[src/rtl/top_if.sv]
// Key/tone/LED bundle of the music-tone clock generator.
//   key_in        : active-low push button, asynchronous to clk
//   final_clk_out : registered tone square wave
//   led_mode0..2  : one-hot display of the latched mode
// The master modport drives the button and watches the outputs.
// The slave modport is the generator side.
interface top_if;
  logic key_in;
  logic final_clk_out;
  logic led_mode0;
  logic led_mode1;
  logic led_mode2;

  modport master (
    output key_in,
    input  final_clk_out,
    input  led_mode0,
    input  led_mode1,
    input  led_mode2
  );

  modport slave (
    input  key_in,
    output final_clk_out,
    output led_mode0,
    output led_mode1,
    output led_mode2
  );
endinterface

[src/rtl/top.sv]
// Music-tone clock generator.
// A 100 MHz clock is divided down to a square-wave tone.
// One push button steps through three pitches, and a one-hot LED
// shows which pitch is active.
//   clk   : 100 MHz system clock; all state changes on its rising edge
//   rst_n : asynchronous reset, active-high despite the name
//   bus   : top_if slave (key_in, final_clk_out, led_mode0..2)
// The divider stages run from clock enables in the single clk domain.
module top (
  input  logic clk,
  input  logic rst_n,
  top_if.slave bus
);

  typedef enum logic [1:0] {
    MODE_0 = 2'd0,
    MODE_1 = 2'd1,
    MODE_2 = 2'd2,
    MODE_X = 2'd3
  } mode_t;

  logic       s1, s2, s3;
  logic       press;
  mode_t      mode, mode_next;
  logic [1:0] cnt_a;
  logic [8:0] cnt_sw;
  logic       ce_a, ce_sw, ce_b;
  logic [7:0] m_preset;
  logic [4:0] p_preset;
  logic [2:0] leds;
  logic [7:0] ca;
  logic       a, a_d;
  logic [4:0] cb;
  logic       tone;

  // Three-stage sampler on the button.
  // The first stage absorbs metastability.
  // A press is a 1 seen in s3 followed by a 0 in s2.
  always_ff @(posedge clk or posedge rst_n) begin
    if (rst_n) begin
      s1 <= 1'b1;
      s2 <= 1'b1;
      s3 <= 1'b1;
    end else begin
      s1 <= bus.key_in;
      s2 <= s1;
      s3 <= s2;
    end
  end

  assign press = s3 & ~s2;

  always_ff @(posedge clk or posedge rst_n) begin
    if (rst_n) mode <= MODE_0;
    else       mode <= mode_next;
  end

  // The illegal encoding falls back to mode 0 on the next press.
  always_comb begin
    mode_next = mode;
    if (press) begin
      case (mode)
        MODE_0:  mode_next = MODE_1;
        MODE_1:  mode_next = MODE_2;
        default: mode_next = MODE_0;
      endcase
    end
  end

  // Free-running enable counters.
  // ce_a fires on edges 2, 6, 10, ...
  // ce_sw fires on edge 250 after reset, then every 500 edges.
  always_ff @(posedge clk or posedge rst_n) begin
    if (rst_n) begin
      cnt_a  <= 2'd0;
      cnt_sw <= 9'd0;
    end else begin
      cnt_a  <= cnt_a + 2'd1;
      cnt_sw <= (cnt_sw == 9'd499) ? 9'd0 : cnt_sw + 9'd1;
    end
  end

  assign ce_a  = (cnt_a == 2'd1);
  assign ce_sw = (cnt_sw == 9'd249);

  // Presets and LEDs only follow the mode register at ce_sw.
  // A press therefore changes pitch only at the next switch slot.
  always_ff @(posedge clk or posedge rst_n) begin
    if (rst_n) begin
      m_preset <= 8'd0;
      p_preset <= 5'd0;
      leds     <= 3'b000;
    end else if (ce_sw) begin
      case (mode)
        MODE_1: begin
          m_preset <= 8'd49;
          p_preset <= 5'd9;
          leds     <= 3'b010;
        end
        MODE_2: begin
          m_preset <= 8'd99;
          p_preset <= 5'd19;
          leds     <= 3'b100;
        end
        default: begin
          m_preset <= 8'd24;
          p_preset <= 5'd4;
          leds     <= 3'b001;
        end
      endcase
    end
  end

  // Stage A divides the ce_a rate by 2(M+1).
  // The >= compare lets a smaller new preset wrap at once
  // instead of running the counter all the way round.
  always_ff @(posedge clk or posedge rst_n) begin
    if (rst_n) begin
      ca  <= 8'd0;
      a   <= 1'b0;
      a_d <= 1'b0;
    end else begin
      a_d <= a;
      if (ce_a) begin
        if (ca >= m_preset) begin
          ca <= 8'd0;
          a  <= ~a;
        end else begin
          ca <= ca + 8'd1;
        end
      end
    end
  end

  assign ce_b = a & ~a_d;

  // Stage B divides the rising edges of a by 2(P+1) and drives the tone.
  always_ff @(posedge clk or posedge rst_n) begin
    if (rst_n) begin
      cb   <= 5'd0;
      tone <= 1'b0;
    end else if (ce_b) begin
      if (cb >= p_preset) begin
        cb   <= 5'd0;
        tone <= ~tone;
      end else begin
        cb <= cb + 5'd1;
      end
    end
  end

  assign bus.final_clk_out = tone;
  assign bus.led_mode0     = leds[0];
  assign bus.led_mode1     = leds[1];
  assign bus.led_mode2     = leds[2];

endmodule

[src/flat_wrapper.sv]
// flat-port wrapper written by rule: the top's interface ports become plain ports
module top_flat 
  (clk, rst_n, bus_key_in, bus_final_clk_out, bus_led_mode0, bus_led_mode1, bus_led_mode2);
  top_if bus_i ();
  input  logic clk;
  input  logic rst_n;
  input wire logic [$bits(bus_i.key_in)-1:0] bus_key_in;
  output wire logic [$bits(bus_i.final_clk_out)-1:0] bus_final_clk_out;
  output wire logic [$bits(bus_i.led_mode0)-1:0] bus_led_mode0;
  output wire logic [$bits(bus_i.led_mode1)-1:0] bus_led_mode1;
  output wire logic [$bits(bus_i.led_mode2)-1:0] bus_led_mode2;
  assign bus_i.key_in = bus_key_in;
  assign bus_final_clk_out = bus_i.final_clk_out;
  assign bus_led_mode0 = bus_i.led_mode0;
  assign bus_led_mode1 = bus_i.led_mode1;
  assign bus_led_mode2 = bus_i.led_mode2;
  top u_core (.clk(clk), .rst_n(rst_n), .bus(bus_i));
endmodule
[config.mk]
export PLATFORM = asap7
export DESIGN_NAME = top_flat
export DESIGN_NICKNAME = d
export VERILOG_FILES = /design/src/rtl/top_if.sv /design/src/rtl/top.sv /design/src/flat_wrapper.sv
export SDC_FILE = /design/constraint.sdc
export NUM_CORES = 1
export LEC_CHECK = 0
export BUFFER_PORTS_ARGS = -buffer_cell BUFx3_ASAP7_75t_R
export CORE_UTILIZATION = 55
export CORNER = BC
export CTS_BUF_LIST = BUFx16f_ASAP7_75t_R
export CTS_CLUSTER_DIAMETER = 15
export DETAILED_ROUTE_END_ITERATION = 10
export PLACE_DENSITY_LB_ADDON = 0.05
export SETUP_SLACK_MARGIN = 15.0
export SLEW_MARGIN = 20
export SYNTH_ARGS = -nofsm -noshare
export SYNTH_HDL_FRONTEND = slang
export SYNTH_SLANG_ARGS = --single-unit
[constraint.sdc]
# times in ps, capacitances in fF
create_clock -name clk -period 180 [get_ports clk]
set_clock_uncertainty 10 [all_clocks]
set_input_delay 45 -clock clk [delete_from_list [all_inputs] [get_ports clk]]
set_output_delay 45 -clock clk [all_outputs]
set_load 0.5 [all_outputs]
==> results of run 1 <==
==> stage by stage <==
step	setup WS (ps)	std cells	cell area, µm²	setup TNS [ps]	utilization, %
floorplan	-15.2	204	28.2	-66.8	-
global route	-16.5	317	37.0	-178	79.8
detailed placement	-17.6	295	33.3	-123	72.0
global placement	-16.0	295	33.3	-110	72.0
finish	-12.6	317	37.0	-116	79.8
CTS	-12.3	311	36.4	-102	78.6
==> logic make-up (layout without fill, tap and decap cells) <==
kind of cell           count (synthesis)  in the layout
XOR/XNOR                              13             13
buffers and inverters                 28             91
flip-flops                            36             36
AO/OA/AOI/OAI                         37             37
AND/OR/NAND/NOR                       54             54
other                                  1             36
==> per-layer routing <==
metal	vias up	wire, µm	GRT usage (%)
M4	13	26	1.89
M6	0	0	0
M7	-	0	0
M5	0	10	2.25
M3	75	264	18.1
M1	723	-	-
M2	1044	165	16.4
==> cell usage in the layout (no fill, tap or decap), types with 2 or more instances in the layout <==
cell / count
OA211x2: 3
BUFx6f: 7
OR2x2: 2
OR4x1: 3
AND2x2: 4
NOR2x1: 6
OAI21x1: 5
AOI22x1: 2
INVx1: 24
AO22x2: 3
INVx4: 2
AO21x1: 10
TIEHIx1: 36
AND2x4: 2
OR4x2: 2
BUFx3: 51
BUFx16f: 5
DFFASRHQNx1: 36
AO222x2: 2
XOR2x2: 5
XNOR2x2: 8
OR3x1: 5
NAND2x1: 11
OR3x2: 2
OA21x2: 5
AOI21x1: 2
AND3x1: 12
NOR2x2: 2
==> worst register-to-register path: cells and delay by family, from the launching register on <==
family	cells	stage delay, ps
compound gates	1	16
flops	1	43
simple gates	4	110
==> timing repair <==
action / CTS / global route
setup buffers: 8 / 6
endpoints found under the setup margin: 28 / 28
gates cloned: 0 / 0
pin swaps: 15 / 7
resized for setup: 11 / 2
hold buffers: 0 / 0
==> final cells by class <==
type | count | area share, %
clock buffers | 5 | 4.34
tie cells | 36 | 4.26
multi-input cells | 104 | 32.0
clock inverters | 3 | 0.592
flip-flops and latches | 36 | 36.9
inverters | 25 | 3.08
well taps | 50 | 3.94
repair buffers | 58 | 14.8
==> registers in the layout (all words and copies together) (netlist names), 2 cells and up <==
signal and flops:
u_core.ca 7, u_core.cb 5, u_core.cnt_a 2, u_core.cnt_sw 9
u_core.leds 2, u_core.mode 2, u_core.p_preset 2
==> worst min-delay path by stage <==
stage / startpoint / end / slack [ps] / depth (start not counted)
3_5_place_dp: u_core.s1 / u_core.s2 / 22 / 1
5_1_grt: bus_key_in / u_core.s1 / 1 / 1
3_3_place_gp: u_core.s1 / u_core.s2 / 22 / 1
4_1_cts: bus_key_in / u_core.s1 / 2 / 1
2_1_floorplan: u_core.s1 / u_core.s2 / 21 / 1
6_report: bus_key_in / u_core.s1 / 2 / 1
==> power by group through the flow <==
stage	Combinational, µW	Sequential, µW	Clock (µW)
after floorplan	41.8	213	0
after global placement	56.2	208	0
after detailed placement	57.0	208	0
after CTS	57.2	206	397
after global routing	60.2	206	405
final	57.3	206	394
==> flow_metrics.py, run 1 <==
metrics = {
    "run_status": {
        "status": "complete, but fails checks",
        "violations": "negative setup slack",
    },
    "synthesis": {
        "ys_warn_count": 1,
        "synth_commonest_cells": "DFFASRHQNx1, INVx1, AND3x1",
        "synth_xor_area_share_pct": 7.90,
        "yosysTopAreaCell": "DFFASRHQNx1",
        "synth_fa_ha_area_share_pct": 0,
        "synth_cells": 169,
        "synth-main-ff-cell": "DFFASRHQNx1",
        "synth_most_common_cell": "DFFASRHQNx1",
        "seq_area_frac_synth_pct": 51.7,
        "synth_area_um2": 26.4,
        "synth_area_leaders": "DFFASRHQNx1, XNOR2x2, AND3x1",
        "synth-compound-area-share_pct": 16.3,
        "yosysTopAreaCellShare_pct": 51.7,
        "synthArstFlopShare_pct": 100,
        "yosys.area_share.simple_pct": 18.8,
        "ys_ff_latch": 36,
        "synth_comb_area_leader": "simple AND/OR/NAND/NOR gates",
        "post_synth_num_cell_types": 32,
        "syn-mean-instance-area_um2": 0.156,
    },
    "setup_path": {
        "cp.arrival_ps": 199,
        "crit_end": "u_core.leds[1]",
        "crit_chain": "OR3x1, OR4x1, OR4x2, NAND2x1, OA21x2",
        "worstSetupStartpointType": "flop",
        "path_depth": 5,
        "cp_top_family": "simple AND/OR/NAND/NOR gates",
        "r2r_end": "u_core.leds[1]",
        "cp_num_buf_inv": 0,
        "r2r_slack_ps": -13,
        "slowest_delay_ps": 43,
        "rr_worst_depth": 5,
        "worstSetupPathType": "flop to flop",
        "crit_path_max_fanout": 5,
        "crit_path_top_delay_cell": "DFFASRHQNx1",
        "endpoint_kind": "flop",
        "startpoint": "u_core.cnt_sw[4]",
        "timing.rr.start": "u_core.cnt_sw[4]",
        "critPathRequiredTime_ps": 187,
    },
    "global_routing": {
        "grt_pass1_vias": 1730,
        "grt_remaining_overflow": 0,
        "grt_max_degree": 15,
        "grt_pass1_wl_um": 787,
        "gr-usage-all-layers_pct": 8.01,
    },
    "timing": {
        "setup_violations": 18,
        "rsz0062_at_grt": "yes",
        "timing.final.ws_setup_ps": -12.6,
        "max_freq_mhz": 5190,
        "tightest_slew_ps": 55.7,
        "slew_headroom_pct": 82.6,
        "fin_crit_sh_pct": 107,
        "drv_slew": 0,
        "worst_hold_slack_ps": 1.75,
        "hold_viol_final": 0,
        "post-route-min-period_ps": 193,
    },
    "power": {
        "p_leak_uw": 0.0245,
        "seq_power_share_pct": 31.3,
        "p_sw_uw": 176,
        "total_power_uw": 657,
        "clockPowerShare_pct": 60.0,
        "switching_share_pct": 26.8,
        "p_int_uw": 481,
        "peakVddDrop_v": 0.00551,
        "power_frac_comb_pct": 8.7,
        "power.density_nw_per_um2": 17800,
    },
    "die": {
        "start_util_pct": 57.0,
        "die_area_um2": 79.7,
        "fp.coreArea_um2": 46.3,
        "die_x_um": 8.93,
        "io_pins": 7,
        "row_count": 25,
        "die_y_um": 8.93,
    },
    "cts": {
        "clock-sinks": 36,
        "clockBufferDepth": 2,
        "cts_tree": "done",
        "htree_levels": 2,
        "root_buffer": "BUFx16f",
        "clk_pin_slew_ps": 9,
        "cts_buffers": 5,
        "clk_latency_ps": 31,
    },
    "detailed_routing": {
        "drtPass1Iterations": 3,
        "routed_wl_um": 467,
        "vias": 1855,
        "via_per_inst": 5.85,
        "drt-wirelength-per-cell_um": 1.47,
        "drtAntennaViolNets": 0,
        "drtIter0Drc": 19,
        "drc": 0,
    },
    "layout": {
        "n_fill_cell": 193,
        "fin_nets": 269,
        "register_area_um2": 13.6,
        "drive_gt1_share_pct": 41.6,
        "antenna-diode-count": 0,
        "multi_input_area_um2": 11.8,
        "area_growth_pct": 40.1,
    },
    "place": {
        "gp_congestion": 0.556,
        "port_buffers": 6,
        "dp_hpwl_um": 338,
    },
    "flow_run": {
        "drv_cap": 0,
    },
    "worst_hold_path": {
        "min_path_type": "primary input to flop",
    },
}
Note: power is estimated with default switching activity, not from simulation.
==> inputs of run 2 (changes only) <==
Settings changed: CORE_UTILIZATION 55 to 45, RECOVER_POWER set to 25.
==> run 2 against run 1 <==
Compared with the run above:
- largest power group unchanged
- first-iteration DRC count is 130% higher
- cell count is 1.9% higher
- critical path depth stayed put
- register-to-register slack hardly changed
- wire length is 0.64% higher
- clock power is 4% lower
- worst setup slack better by 0.48 ps
- combinational power is 18% lower
- via count is 0.32% lower
- core utilization is 15 points lower
- critical path type unchanged
- the flow still finishes with violations (negative setup slack)
==> flow_metrics.py, run 2 (same netlist as run 1, synthesis figures left out) <==
metrics = {
    "run_status": {
        "status": "complete, but fails checks",
        "violations": "negative setup slack",
    },
    "timing": {
        "setup_violations": 19,
        "final.setup.tns_ps": -111,
        "tightest_slew_ps": 49.3,
        "max_freq_mhz": 5210,
        "fin_crit_sh_pct": 107,
        "timing.final.ws_setup_ps": -12.1,
        "drv_slew": 0,
        "rsz0062_at_grt": "yes",
        "slew_headroom_pct": 84.6,
        "hold_viol_final": 0,
        "post-route-min-period_ps": 192,
    },
    "place": {
        "port_buffers": 6,
        "dpl.cell_count": 302,
        "dp_hpwl_um": 353,
        "gp_congestion": 0.577,
    },
    "global_routing": {
        "grt_pass1_vias": 1831,
        "grt_remaining_overflow": 0,
        "grt_max_degree": 23,
        "gr-usage-all-layers_pct": 6.97,
        "grt_pass1_wl_um": 801,
    },
    "power": {
        "total_power_uw": 636,
        "p_leak_uw": 0.0251,
        "power.density_nw_per_um2": 17000,
        "peakVddDrop_v": 0.00879,
    },
    "setup_path": {
        "crit_path_top_delay_cell": "DFFASRHQNx1",
        "crit_path_max_fanout": 5,
        "crit_end": "u_core.leds[1]",
        "worstSetupStartpointType": "flop",
        "slowest_delay_ps": 42,
        "crit_chain": "OR3x1, OR4x1, OR4x2, NAND2x1, OA21x2",
        "cp.arrival_ps": 199,
        "critPathRequiredTime_ps": 187,
        "timing.rr.start": "u_core.cnt_sw[4]",
        "rr_worst_depth": 5,
        "r2r_slack_ps": -12,
        "worstSetupPathType": "flop to flop",
        "startpoint": "u_core.cnt_sw[4]",
        "endpoint_kind": "flop",
        "r2r_end": "u_core.leds[1]",
    },
    "layout": {
        "final_util_pct": 64.8,
        "fin_nets": 270,
        "area_growth_pct": 41.4,
        "largest_register_ffs": 9,
        "final_common_cell": "BUFx3",
        "top_register": "u_core.cnt_sw",
        "antenna-diode-count": 0,
        "final_cell_mix": "BUFx3, DFFASRHQNx1, TIEHIx1",
        "fin_cells": 323,
        "drive_gt1_share_pct": 42.7,
        "top_regs": "u_core.cnt_sw: 9 flops, u_core.ca: 7 flops, u_core.cb: 5 flops",
    },
    "die": {
        "die_x_um": 9.66,
        "fp.coreArea_um2": 57.6,
        "die_area_um2": 93.3,
        "die_y_um": 9.66,
        "row_count": 28,
        "io_pins": 7,
        "start_util_pct": 45.8,
    },
    "detailed_routing": {
        "drc": 0,
        "vias": 1849,
        "drtIter0Drc": 44,
        "via_per_inst": 5.72,
        "drt-wirelength-per-cell_um": 1.46,
        "routed_wl_um": 470,
        "drtAntennaViolNets": 0,
        "drtPass1Iterations": 4,
    },
    "cts": {
        "clk_pin_slew_ps": 8,
        "clk_latency_ps": 31,
        "clockBufferDepth": 2,
        "htree_levels": 2,
        "cts_buffers": 5,
        "clock-sinks": 36,
        "cts_tree": "done",
        "root_buffer": "BUFx16f",
    },
    "worst_hold_path": {
        "min_path_type": "primary input to flop",
    },
    "flow_run": {
        "drv_cap": 0,
    },
}
## run 2: critical path, delay by kind of cell (launching register included)
family | cells | cell delay (ps)
AO/OA/AOI/OAI | 1 | 16
flip-flops | 1 | 42
AND/OR/NAND/NOR | 4 | 109
## run 2: final cells by class
class                   instances  area, µm²
clock buffers                   5       1.60
tie cells                      36       1.57
flip-flops and latches         36       13.6
inverters                      25       1.20
clock inverters                 2      0.117
well taps                      56       1.63
repair buffers                 59       5.58
fillers                       311       20.3
multi-input cells             104       12.0
## run 2: how the worst min path moves through the flow
stage / startpoint / to / slack [ps] / depth (start not counted)
after detailed placement: u_core.s1 / u_core.s2 / 23 / 1
after floorplan: u_core.s1 / u_core.s2 / 21 / 1
final: bus_key_in / u_core.s1 / 3 / 1
after global placement: u_core.s1 / u_core.s2 / 22 / 1
after global routing: bus_key_in / u_core.s1 / 2 / 1
after CTS: bus_key_in / u_core.s1 / 2 / 1
## run 2: power breakdown
part           switching, µW  internal (µW)  total (µW)
clock network            123            256         379
logic                   28.8           17.9        46.7
registers               11.7            199         210
total                    164            472         636
## run 2: what timing repair did
| action | 4_1_cts | 5_1_grt |
|---|---|---|
| setup buffers | 12 | 2 |
| endpoints found under the setup margin | 28 | 28 |
| endpoints found under the hold margin | 0 | 0 |
| pin swaps | 16 | 4 |
| resized for setup | 17 | 2 |
| hold buffers | 0 | 0 |
## run 2: metal layers
metal | vias up | wire, µm | track usage (%)
M4 | 12 | 19 | 2.00
M3 | 51 | 267 | 15.1
M2 | 1062 | 172 | 14.6
M5 | 0 | 10 | 2.08
M7 | - | 0 | 0
M6 | 0 | 0 | 0
M1 | 724 | - | -
## run 2: stage by stage
step / setup WS [ps] / cell area, µm² / hold WS, ps
floorplan: -15.2 / 28.2 / 20.8
global placement: -9.29 / 33.7 / 21.9
detailed placement: -11.6 / 33.7 / 22.8
CTS: -11.8 / 37.1 / 1.63
global route: -15.9 / 37.3 / 2.09
finish: -12.1 / 37.3 / 3.25
